`config.mk`:
```
export PLATFORM = asap7
export DESIGN_NAME = hazard_sequencer
export DESIGN_NICKNAME = d
export VERILOG_FILES = /design/src/rtl/hazard_sequencer.sv
export SDC_FILE = /design/constraint.sdc
export NUM_CORES = 1
export LEC_CHECK = 0
export BUFFER_PORTS_ARGS = -buffer_cell BUFx2_ASAP7_75t_R
export CAP_MARGIN = 10
export CORE_UTILIZATION = 53
export CORNER = TC
export CTS_CLUSTER_DIAMETER = 25
export CTS_CLUSTER_SIZE = 24
export DETAILED_ROUTE_END_ITERATION = 6
export PLACE_DENSITY = 0.92
export SLEW_MARGIN = 30
export SYNTH_ARGS = -nofsm -noshare
export SYNTH_HDL_FRONTEND = slang
export SYNTH_SLANG_ARGS = --single-unit
```
`constraint.sdc`:
```
# times in ps, capacitances in fF
create_clock -name clk -period 400 [get_ports clk]
set_input_delay 80 -clock clk [delete_from_list [all_inputs] [get_ports clk]]
set_output_delay 80 -clock clk [all_outputs]
set_load 5 [all_outputs]
```
`src/rtl/hazard_sequencer.sv`:
```
// Stall/flush scheduler for the 5-stage pipeline: arbitrates data-memory wait,
// load-use hazards and control-flow redirects, sequences multi-cycle bubbles
// and keeps saturating stall/redirect statistics.
module hazard_sequencer #(
   parameter int unsigned LOAD_USE_BUBBLES = 1,
   parameter int unsigned REDIRECT_BUBBLES = 1,
   parameter int unsigned CNT_W            = 16
) (
   input  logic             clk,
   input  logic             reset,
   input  logic             jump,
   input  logic             bne,
   input  logic             jr,
   input  logic             id_ex_memread,
   input  logic [4:0]       id_ex_rt,
   input  logic [4:0]       if_id_rs,
   input  logic [4:0]       if_id_rt,
   input  logic             mem_busy,
   input  logic             clear_stats,
   output logic             pc_write,
   output logic             if_id_write,
   output logic             if_flush,
   output logic             id_flush,
   output logic             pipe_hold,
   output logic [CNT_W-1:0] stall_count,
   output logic [CNT_W-1:0] flush_count,
   output logic [1:0]       state
);

   localparam int unsigned BUB_W = 4;

   typedef enum logic [1:0] {
      ST_RUN      = 2'd0,
      ST_LD_STALL = 2'd1,
      ST_REDIRECT = 2'd2,
      ST_BAD      = 2'd3
   } state_t;

   state_t           state_q;
   state_t           state_d;
   logic [BUB_W-1:0] cnt_q;
   logic [BUB_W-1:0] cnt_d;
   logic             stall_inc;
   logic             flush_inc;
   logic             lu_hazard;
   logic             redirect;

   // Hazard and redirect detection from the ID/EX operand fields
   assign lu_hazard = id_ex_memread && (id_ex_rt != 5'd0) &&
                      ((id_ex_rt == if_id_rs) || (id_ex_rt == if_id_rt));
   assign redirect  = jump | bne | jr;

   assign state = state_q;

   // Next-state, bubble counter and pipeline control outputs
   always_comb begin
      state_d     = state_q;
      cnt_d       = cnt_q;
      pc_write    = 1'b1;
      if_id_write = 1'b1;
      if_flush    = 1'b0;
      id_flush    = 1'b0;
      pipe_hold   = 1'b0;
      stall_inc   = 1'b0;
      flush_inc   = 1'b0;

      if (reset) begin
         pc_write    = 1'b0;
         if_id_write = 1'b0;
         if_flush    = 1'b1;
         id_flush    = 1'b1;
         state_d     = ST_RUN;
         cnt_d       = '0;
      end else if (mem_busy) begin
         // Whole pipeline frozen; sequencing resumes where it left off
         pc_write    = 1'b0;
         if_id_write = 1'b0;
         pipe_hold   = 1'b1;
         stall_inc   = 1'b1;
      end else begin
         case (state_q)
            ST_LD_STALL: begin
               pc_write    = 1'b0;
               if_id_write = 1'b0;
               id_flush    = 1'b1;
               stall_inc   = 1'b1;
               cnt_d       = cnt_q - BUB_W'(1);
               if (cnt_q <= BUB_W'(1)) begin
                  state_d = ST_RUN;
                  cnt_d   = '0;
               end
            end
            ST_REDIRECT: begin
               // Wrong-path fetches are discarded; further redirects ignored
               if_flush = 1'b1;
               cnt_d    = cnt_q - BUB_W'(1);
               if (cnt_q <= BUB_W'(1)) begin
                  state_d = ST_RUN;
                  cnt_d   = '0;
               end
            end
            default: begin
               if (lu_hazard) begin
                  // Branch operands are not valid yet, so any redirect waits
                  pc_write    = 1'b0;
                  if_id_write = 1'b0;
                  id_flush    = 1'b1;
                  stall_inc   = 1'b1;
                  if (LOAD_USE_BUBBLES > 1) begin
                     state_d = ST_LD_STALL;
                     cnt_d   = BUB_W'(LOAD_USE_BUBBLES - 1);
                  end
               end else if (redirect) begin
                  // A plain jump resolves early enough that ID stays valid
                  if_flush  = 1'b1;
                  id_flush  = bne | jr;
                  flush_inc = 1'b1;
                  if (REDIRECT_BUBBLES > 1) begin
                     state_d = ST_REDIRECT;
                     cnt_d   = BUB_W'(REDIRECT_BUBBLES - 1);
                  end
               end
               // Illegal encoding drops straight back to RUN
               if (state_q == ST_BAD) begin
                  state_d = ST_RUN;
                  cnt_d   = '0;
               end
            end
         endcase
      end
   end

   // State, bubble counter and saturating statistics registers
   always_ff @(posedge clk) begin
      if (reset) begin
         state_q     <= ST_RUN;
         cnt_q       <= '0;
         stall_count <= '0;
         flush_count <= '0;
      end else begin
         state_q <= state_d;
         cnt_q   <= cnt_d;
         if (clear_stats) begin
            stall_count <= '0;
            flush_count <= '0;
         end else begin
            if (stall_inc && (stall_count != {CNT_W{1'b1}}))
               stall_count <= stall_count + CNT_W'(1);
            if (flush_inc && (flush_count != {CNT_W{1'b1}}))
               flush_count <= flush_count + CNT_W'(1);
         end
      end
   end

endmodule

```
Word level (Yosys, flattened, before mapping) --
Cells that the tools add are included.
Storage, ports and cells: latch bits 0, memories kept 0, bits in registers 38, memory bits (writable) 0, ROM bits 0, input port bits 23
Cells by class: mux-type cells 29, reductions and logical operators 11, bitwise logic cells 4, eq/ne operators 8, add/subtract/negate cells 3, multiply operators 0, div/mod/pow operators 0, shifts and indexed selects 0, magnitude comparators 1
Operator list (count):
- 16-bit by 1-bit adder with 16-bit output, second input constant | 2
- 16-bit != test, second input constant | 2
- 1-bit two-way mux | 19
- 4-bit two-way mux | 3
- 5-bit == test | 2
- 1-bit one-hot mux with 2 select lines | 4
- 2-bit two-way mux | 3
- 5-bit nonzero test | 1
- 2-bit == test, second input constant | 2
- 4-bit by 1-bit less-or-equal comparator with 1-bit output, second input constant | 1
- 1-bit logical AND | 4
- 2-bit OR reduction | 2
- 4-bit by 1-bit subtractor with 4-bit output, second input constant | 1
- 1-bit OR | 3
- 3-bit AND reduction | 1
- 2-bit by 1-bit == test with 1-bit output, second input constant | 1
- 2-bit by 1-bit != test with 1-bit output, second input constant | 1
- 2-bit AND reduction | 1
- 2-bit nonzero test | 1
- 1-bit logical OR | 1
- 1-bit inverter | 1

Logic depth before layout (Yosys ltp) --
Gate-level depths: netlist of run 1.
depth after elaboration 8, mapped depth 7, gate-level depth less buffers 6

Worst setup path before layout of run 1 --
OpenSTA, ideal clock, no wires.
kind input-to-output, from input if_id_rt[1], to output pc_write, stages 5, arrival time 273.0 ps, path buffers 1, slack 47.0 ps, path through XOR2x2 -> OR5x1 -> AO21x1 -> AND3x1 -> BUFx2
On the way: longest elaborated chain between the ends 7
RTL lines:
- from (decl) | line 17 | input logic [4:0] if_id_rt,
- 5-bit == test | line 50 | ((id_ex_rt == if_id_rs) || (id_ex_rt == if_id_rt));
- 1-bit logical OR | line 50
- 1-bit logical AND | line 49 | assign lu_hazard = id_ex_memread && (id_ex_rt != 5'd0) &&
- 1-bit two-way mux
- 1-bit one-hot mux with 2 select lines
- 1-bit two-way mux (2 in a row)
- to (decl) | line 20 | output logic pc_write,
No other way between the ends.

Final worst setup path of run 1 --
from input id_ex_rt[1], to output if_flush
On the way: longest elaborated chain between the ends 7
RTL lines:
- from (decl) | line 15 | input logic [4:0] id_ex_rt,
- 5-bit == test / 5-bit nonzero test (equally long branches) | line 50, 49
- 1-bit logical OR / 1-bit logical AND (equally long branches) | line 50, 49
- 1-bit logical AND (*) | line 49
- 1-bit two-way mux (*) | line 103 | if (lu_hazard) begin
- 1-bit one-hot mux with 2 select lines (*) | line 81 | case (state_q)
- 1-bit two-way mux (*) | line 74 | end else if (mem_busy) begin
- 1-bit two-way mux (*) | line 67 | if (reset) begin
- to (decl) | line 22 | output logic if_flush,
Mark *: on every way between the ends. The rest lies on a longest branch, timed or not.

==> results of run 1 <==
-- stage by stage --
step | hold WS [ps] | setup WS [ps] | total power [mW]
floorplan | 54.71 | 46.95 | 0.1176
global placement | 59.67 | 22.76 | 0.1235
detailed placement | 58.88 | 20.73 | 0.1237
CTS | 58.20 | 19.96 | 0.1905
global route | 60.53 | 14.15 | 0.1939
finish | 58.74 | 19.73 | 0.1900
-- state kept, by name (all words and copies together), names as in the netlist --
name,count
flush_count,16
stall_count,16
-- power breakdown --
part           internal, mW  switching [mW]  total [mW]
combinational        0.0111          0.0137      0.0248
clock                0.0380          0.0325      0.0705
sequential           0.0943        0.000419      0.0947
total                 0.143          0.0466       0.190
-- routing by layer --
layer / share of wire [%] / wire length (um) / vias up / global-route usage [%]
M5: 4.6 / 23 / 0 / 3.403
M3: 46 / 229 / 113 / 14.16
M2: 39 / 196 / 1100 / 15.99
M1: - / - / 839 / -
M4: 10 / 50 / 31 / 4.215
M6: 0 / 0 / 0 / 0
M7: 0 / 0 / - / 0
-- logic make-up (layout without fill, tap and decap cells) --
group | count (synthesis) | count (layout) | synth area share [%]
other cells | 1 | 2 | 0.1623
simple gates | 66 | 66 | 25.11
compound gates | 55 | 55 | 23.27
xor+xnor | 13 | 13 | 7.846
buf+inv | 45 | 102 | 8.983
flops | 32 | 32 | 34.63
-- worst register-to-register path: stages, from the launching register on --
cell and delay (ps):
DFFHQNx1 77, OR5x1 58, OR5x1 51, AND4x2 26, NAND2x2 39, OR4x1 36, AND3x1 24
-- Yosys cell counts (2+ instances only) --
cell type	count	share of area, %
OA211x2	17	7.4
INVx1	35	5.7
OR5x1	9	3.9
OR2x2	8	2.6
AND3x1	6	1.9
OAI21x1	13	5.6
OR3x1	8	2.6
OA21x2	6	2.3
DFFHQNx1	32	35
BUFx6f	2	1.1
AO21x1	12	3.9
OR4x1	8	3.0
AOI21x1	2	0.87
AND2x2	6	1.9
XOR2x2	10	6.0
XNOR2x1	2	1.3
AOI211x1	5	3.2
NOR2x1	10	3.2
NAND2x2	2	1.1
BUFx2	7	1.9
-- final cells by class --
class	instances	share of cell area (%)
sequential	32	28.44
inverter	35	4.667
timing repair buffer	59	13.11
tap	52	4.622
multi-input combinational	134	46.18
clock buffer	8	2.711
tie	2	0.2667
-- how the worst max path moves through the flow --
stage	from	end	cells after the start
after CTS	id_ex_rt[1]	if_flush	7
after global routing	id_ex_rt[1]	if_flush	7
after detailed placement	id_ex_rt[1]	if_flush	7
after floorplan	if_id_rt[1]	pc_write	5
after global placement	id_ex_rt[1]	if_flush	7
final	id_ex_rt[1]	if_flush	7
==> qor.csv, run 1 <==
stage,metric,value,unit
setup_path,timing.rr.end,flush_count[13],
synthesis,synth_warnings,1,
setup_path,worst_r2r_path_depth,6,
cts,cts_tree,done,
sta,setup_tns,0,ps
synthesis,synthFlopType,DFFHQNx1,
hold_path,min_path_type,reg2reg,
detailed_routing,initialDrtViolationCount,61,
placement,place.gp.congestion,0.5099,
placement,dp_hpwl,400.1,um
sta,grt_setup_unrepaired,no,
detailed_routing,drc,0,
global_route,grt_pass1_wl,856,um
detailed_routing,vias_per_cell,6.469,
cts,clock_latency,52,ps
hold_path,worstHoldPathCells,1,
setup_path,endpoint_kind,output pin,
synthesis,synth_cells,212,
cts,postCtsSetupBuffers,0,
power,leakage,30.03,nW
layout,final_util,66.06,%
cts,cts_sinks,32,
layout,mostFrequentLayoutCells,"64 x BUFx2, 35 x INVx1, 32 x DFFHQNx1",
setup_path,worst-path-max-fanout,5,
placement,place_area,31.92,sq um
detailed_routing,wl_per_cell,1.553,um
run,max_cap_viol_count,0,
setup_path,reg2reg_from,flush_count[9],
setup_path,critPathBufInv,2,
placement,portBuffers,59,
die,row_count,26,
setup_path,slowest_delay,53,ps
setup_path,cp_top_family,simple AND/OR/NAND/NOR gates,
synthesis,synth-seq-cells,32,
detailed_routing,firstDrtPassIters,2,
sta,report.final.slew_viol_count,0,
cts,cts_hold_buffers,0,
global_route,grt_max_degree,27,
die,io_pins,62,
synthesis,synth_seq_area_share,34.63,%
detailed_routing,ant_nets,0,
cts,clkTransAtPathRegs,31,ps
setup_path,cp_data_arrival_time,300,ps
synthesis,syn_area_per_cell,0.1271,sq um
global_route,grt-ovfl-total,0,
layout,syn_to_final_growth,21.75,%
synthesis,ys_async_sr_fraction,0,%
layout,finalNetCount,292,
power,powerDensity,5792,nW/um^2
placement,place_inst,314,
run_status,outcome,finished clean,
sta,relSlewSlack,49.27,%
setup_path,cp-start-kind,primary input,
detailed_routing,vias,2083,
die,dieArea,83.36,sq um
layout,insertedDiodeCount,0,
cts,clk_path_buf_depth,2,
cts,cts_resized,0,
layout,fillerInstances,275,
sta,skew,4.903,ps
layout,multi_input_area,15.15,sq um
sta,hold_violations,0,
synthesis,synth_area,26.94,sq um
layout,layout.area.seq,9.331,sq um
setup_path,slowest_stage,OR5x1,
die,die_y,9.130,um
sta,finalCriticalPeriod,380.3,ps
power,irDropWorstVdd,1375,uV
die,core,49.66,sq um
layout,design_area,32.81,sq um
sta,post-route-period-util,95.07,%
sta,finalSetupViolCount,0,
layout,mostFrequentLayoutCell,BUFx2,
synthesis,ys_types,32,
setup_path,crit_type,in2out,
sta,max_freq,2.630,GHz
cts,root_buffer,BUFx2,
setup_path,critPathRequiredTime,320,ps
hold_path,worstHoldStart,stall_count[15],
setup_path,rrSetupSlack,76,ps
global_route,grt_usage,7.689,%
cts,numCtsBuffers,5,
layout,final_layout_size_suffix_gt1_share,45.19,%
cts,htree_levels,2,
setup_path,crit_chain,"BUFx2, XOR2x2, OR5x1, AO21x1, AND2x2, AO21x1, BUFx2",
layout,layout.cells.non_filler,322,
die,start_util,54.26,%
detailed_routing,routed_wl,500,um
sta,worstMarginPinSlew,162.3,ps
global_route,grt_pass1_vias,1980,
hold_path,hold_path_end,stall_count[15],
die,die_x,9.130,um
Note: power is estimated with default switching activity, not from simulation.
==> run 2: changes to the inputs <==
--- a/config.mk
+++ b/config.mk
@@ -12,8 +12,8 @@
 export CTS_CLUSTER_DIAMETER = 25
 export CTS_CLUSTER_SIZE = 24
 export DETAILED_ROUTE_END_ITERATION = 6
-export PLACE_DENSITY = 0.92
-export SLEW_MARGIN = 30
+export PLACE_DENSITY = 0.88
+export SLEW_MARGIN = 25
 export SYNTH_ARGS = -nofsm -noshare
 export SYNTH_HDL_FRONTEND = slang
 export SYNTH_SLANG_ARGS = --single-unit
==> run 2 against run 1 <==
Against the previous run: flip-flop and latch count unchanged; clock power down 21%; worst hold slack improved by 0.19 ps; critical path depth stayed put; power down 7.7%; die area is the same; first-iteration DRC count is 31% lower; critical endpoint unchanged; highest routed layer unchanged; utilization shrank 0.44 points.
==> qor.csv, run 2 (synthesis results as in run 1) <==
stage,metric,value,unit
run_status,outcome,finished clean,
setup_path,critPathRequiredTime,320,ps
run,max_cap_viol_count,0,
sta,grt_setup_unrepaired,no,
cts,postCtsSetupBuffers,0,
placement,place_area,31.92,sq um
global_route,grt_pass1_vias,1983,
cts,cts_sinks,32,
power,powerDensity,5384,nW/um^2
sta,setup_ws,18.58,ps
sta,hold_violations,0,
die,die_y,9.130,um
layout,syn_to_final_growth,20.94,%
cts,clkTransAtPathRegs,30,ps
sta,relSlewSlack,49.72,%
layout,final_util,65.62,%
global_route,grtUsagem3,14.02,%
layout,mostFrequentLayoutCell,BUFx2,
die,dieArea,83.36,sq um
sta,post-route-period-util,95.35,%
detailed_routing,vias,1996,
detailed_routing,ant_nets,0,
cts,root_buffer,BUFx2,
sta,report.final.slew_viol_count,0,
setup_path,endpoint_kind,output pin,
cts,clock_latency,51,ps
power,total_power,0.1754,mW
detailed_routing,initialDrtViolationCount,42,
setup_path,crit_type,in2out,
hold_path,min_path_type,reg2reg,
sta,finalSetupViolCount,0,
global_route,grt_usage,7.599,%
die,start_util,54.26,%
sta,skew,5.346,ps
sta,setup_tns,0,ps
die,core,49.66,sq um
global_route,grt_pass1_wl,848,um
cts,cts_resized,0,
sta,worstMarginPinSlew,160.9,ps
setup_path,cp-start-kind,primary input,
sta,max_freq,2.622,GHz
power,irDropWorstVdd,1757,uV
detailed_routing,firstDrtPassIters,2,
global_route,grtUsagem4,4.262,%
global_route,grtUsagem2,15.98,%
placement,dp_hpwl,403.5,um
layout,fillerInstances,276,
cts,clk_path_buf_depth,2,
detailed_routing,drc,0,
setup_path,cp_data_arrival_time,301,ps
sta,finalCriticalPeriod,381.4,ps
die,die_x,9.130,um
placement,place.gp.congestion,0.5231,
layout,final_layout_size_suffix_gt1_share,45.19,%
global_route,grt_max_degree,27,
placement,place_inst,314,
layout,finalNetCount,292,
global_route,top_usage_layer,M2,
layout,insertedDiodeCount,0,
power,leakage,29.63,nW
cts,htree_levels,2,
layout,design_area,32.59,sq um
detailed_routing,vias_per_cell,6.199,
layout,mostFrequentLayoutCells,"64 x BUFx2, 35 x INVx1, 32 x DFFHQNx1",
sta,hold_ws,58.93,ps
layout,layout.cells.non_filler,322,
cts,cts_hold_buffers,0,
setup_path,worst-path-max-fanout,5,
placement,pre_cts_slack,19.77,ps
placement,portBuffers,59,
die,io_pins,62,
cts,cts_tree,done,
die,row_count,26,
layout,reg.largest.list,"flush_count (16), stall_count (16)",
detailed_routing,wl_per_cell,1.556,um
detailed_routing,routed_wl,501,um
global_route,grt-ovfl-total,0,
cts,numCtsBuffers,5,
-- run 2: layer usage --
layer	routed length [um]	up-vias
M1	-	838
M2	195	1006
M3	226	124
M4	59	28
M5	18	0
M6	0	0
M7	0	-
-- run 2: power breakdown --
group          internal, mW  switching, mW  total, mW  leakage (nW)
logic                0.0111         0.0137     0.0249          21.9
clock network        0.0228         0.0330     0.0559         0.691
registers            0.0942       0.000410     0.0947          7.00
total                 0.128         0.0472      0.175          29.6
-- run 2: worst max-delay path: stages --
cell and delay [ps]:
BUFx2 20, XOR2x2 27, OR5x1 53, AO21x1 41, AND2x2 31, AO21x1 21
BUFx2 27
-- run 2: area by class of cell --
class | instances | area (sq um) | share of cell area [%]
clock buffer | 7 | 0.5978 | 1.834
tie | 2 | 0.08748 | 0.2685
tap | 52 | 1.516 | 4.653
clock inverter | 1 | 0.07290 | 0.2237
timing repair buffer | 59 | 4.301 | 13.20
inverter | 35 | 1.531 | 4.698
multi-input combinational | 134 | 15.15 | 46.49
sequential | 32 | 9.331 | 28.64
-- run 2: final timing paths --
kind	from	to	slack, ps	cells after the start
max	id_ex_rt[1]	if_flush	19	7
min reg2reg	stall_count[15]	stall_count[15]	59	1
min	stall_count[15]	stall_count[15]	59	1
max reg2reg	flush_count[11]	flush_count[14]	83	6
==> run 3: changes to the inputs <==
--- a/config.mk
+++ b/config.mk
@@ -5,9 +5,10 @@
 export SDC_FILE = /design/constraint.sdc
 export NUM_CORES = 1
 export LEC_CHECK = 0
+export ABC_AREA = 1
 export BUFFER_PORTS_ARGS = -buffer_cell BUFx2_ASAP7_75t_R
-export CAP_MARGIN = 10
-export CORE_UTILIZATION = 53
+export CAP_MARGIN = 5
+export CORE_UTILIZATION = 56
 export CORNER = TC
 export CTS_CLUSTER_DIAMETER = 25
 export CTS_CLUSTER_SIZE = 24
==> run 3 against run 2 <==
Against the previous run: sequential share of layout area fell by 7.0 points; die area up 24%; utilization rose by 2.3 points; non-clock buffer count is 5 higher; worst setup slack gained 31 ps; first-iteration DRC count decreased by 24%; wire length is 28% higher; combinational power grew 33%; critical path type unchanged; critical endpoint is now id_flush; largest power group unchanged.
==> qor.csv, run 3 <==
stage,metric,value,unit
run_status,outcome,finished clean,
synthesis,synth_top_area_share,25.10,%
power,total_power,0.1894,mW
placement,portBuffers,59,
setup_path,cp_data_arrival_time,271,ps
layout,syn_to_final_growth,15.80,%
sta,setup_tns,0,ps
setup_path,worst_r2r_path_depth,9,
detailed_routing,vias,2532,
detailed_routing,vias_per_cell,6.131,
sta,post-route-period-util,87.73,%
sta,report.final.slew_viol_count,0,
detailed_routing,routed_wl,643,um
layout,reg.largest.list,"flush_count (16), stall_count (16)",
setup_path,cp-start-kind,primary input,
detailed_routing,wl_per_cell,1.557,um
placement,dp_hpwl,514.9,um
setup_path,crit_type,in2out,
layout,layout.cells.non_filler,413,
die,row_count,29,
cts,cts_hold_buffers,0,
cts,cts_sinks,32,
detailed_routing,initialDrtViolationCount,32,
detailed_routing,ant_nets,0,
cts,clkTransAtPathRegs,32,ps
cts,root_buffer,BUFx2,
setup_path,endpoint_kind,output pin,
cts,cts_resized,0,
synthesis,synthFlopType,DFFHQNx1,
layout,mostFrequentLayoutCell,BUFx2,
synthesis,synth_warnings,1,
synthesis,synth_cells,295,
sta,max_freq,2.850,GHz
synthesis,synth-seq-cells,32,
sta,finalSetupViolCount,0,
synthesis,yosysTopAreaCell,DFFHQNx1,
die,die_y,10.15,um
cts,clk_path_buf_depth,2,
power,irDropWorstVdd,1201,uV
cts,postCtsSetupBuffers,0,
global_route,grt-ovfl-total,0,
synthesis,syn_area_per_cell,0.1260,sq um
sta,grt_setup_unrepaired,no,
layout,finalNetCount,377,
cts,numCtsBuffers,5,
synthesis,ys_async_sr_fraction,0,%
hold_path,min_path_type,reg2reg,
power,leakage,37.15,nW
layout,mostFrequentLayoutCells,"65 x BUFx2, 42 x INVx1, 32 x AOI21x1, 32 x DFFHQNx1, 31 x OAI21x1",
power,seqPwrFrac,50.0,%
power,internal_power,0.1332,mW
power,pwr-share-clk,32.4,%
placement,place.gp.congestion,0.5374,
cts,cts_tree,done,
global_route,grt_pass1_wl,1094,um
run,max_cap_viol_count,0,
cts,htree_levels,2,
die,die_x,10.15,um
global_route,grt_max_degree,19,
power,comb_power_share,17.5,%
die,start_util,58.62,%
cts,clock_latency,53,ps
die,dieArea,103.0,sq um
detailed_routing,drc,0,
synthesis,synth_most_common_cell,INVx1,
hold_path,worstHoldPathCells,1,
sta,worstMarginPinSlew,124.6,ps
layout,insertedDiodeCount,0,
synthesis,synth_seq_area_share,25.10,%
setup_path,critPathRequiredTime,320,ps
detailed_routing,firstDrtPassIters,3,
synthesis,synth.top_cells.by_count,"42 x INVx1, 32 x AOI21x1, 32 x DFFHQNx1",
placement,place_inst,405,
sta,finalCriticalPeriod,350.9,ps
sta,hold_violations,0,
power,p_switching,0.05611,mW
synthesis,synth_area,37.18,sq um
power,swShare,29.63,%
synthesis,netlist_top_cells_area,"DFFHQNx1 25%, XOR2x2 12%, NAND3x1 11%, AOI21x1 10%, OAI21x1 9.7%",
setup_path,worst-path-max-fanout,4,
sta,skew,5.205,ps
layout,final_layout_size_suffix_gt1_share,35.21,%
die,core,63.42,sq um
synthesis,ys_types,26,
sta,relSlewSlack,61.06,%
global_route,grt_pass1_vias,2529,
die,io_pins,62,
power,powerDensity,4398,nW/um^2
sta,hold_ws,52.78,ps
global_route,grt_usage,8.315,%
## run 3: changes by cell type after synthesis, moves of 5 or more
cell	change
OR3x1	-5
OR2x2	-8
OR5x1	-9
OA211x2	-17
NOR2x1	+20
OAI21x1	+18
AOI21x1	+30
XOR2x2	+17
INVx1	+7
OR4x1	-8
NAND2x1	+19
AO21x1	-7
NAND3x1	+24
## run 3: through the flow
stage / setup slack [ps] / cell area, sq um / utilization [%]
finish: 49.08 / 43.05 / 67.89
global placement: 33.21 / 42.34 / 66.76
detailed placement: 28.64 / 42.34 / 66.76
floorplan: 28.10 / 37.22 / -
global route: 41.79 / 43.05 / 67.89
CTS: 48.75 / 43.05 / 67.89
## run 3: worst paths after layout
kind	startpoint	end	slack (ps)
worst max register to register	stall_count[1]	stall_count[0]	60
worst min-delay path	flush_count[15]	flush_count[15]	53
worst min register to register	flush_count[15]	flush_count[15]	53
worst max-delay path	id_ex_rt[0]	id_flush	49
## run 3: layer usage
layer	wire, um	track usage, %
M7	0	0
M6	0	0
M5	26	3.128
M4	73	3.974
M3	307	15.88
M2	236	17.66
## run 3: cells by family after synthesis
family	Yosys count	synth area share [%]
other cells	1	0.1176
flops	32	25.10
compound gates	72	22.24
simple gates	101	30.31
xor+xnor	29	12.51
buf+inv	60	9.725
## run 3: worst max-delay path, stage by stage
cell     delay (ps)
BUFx2            19
XOR2x2           35
NOR2x1           14
NAND3x1          18
AOI21x1          22
OR3x1            32
AO21x1           21
BUFx2            27
## run 3: power groups by stage
stage / Combinational [mW] / Clock, mW / Sequential [mW]
4_1_cts: 0.0334 / 0.0618 / 0.0947
2_1_floorplan: 0.0271 / 0 / 0.0990
3_5_place_dp: 0.0333 / 0 / 0.0990
5_1_grt: 0.0346 / 0.0648 / 0.0947
6_report: 0.0332 / 0.0614 / 0.0947
3_3_place_gp: 0.0330 / 0 / 0.0990
## run 3: cell type report
type / count / area, sq um
clock inverters: 1 / 0.07290
well taps: 58 / 1.691
flip-flops and latches: 32 / 9.331
clock buffers: 7 / 0.6415
inverters: 47 / 2.187
tie cells: 2 / 0.08748
fillers: 349 / 20.37
repair buffers: 64 / 4.855
multi-input cells: 202 / 24.19
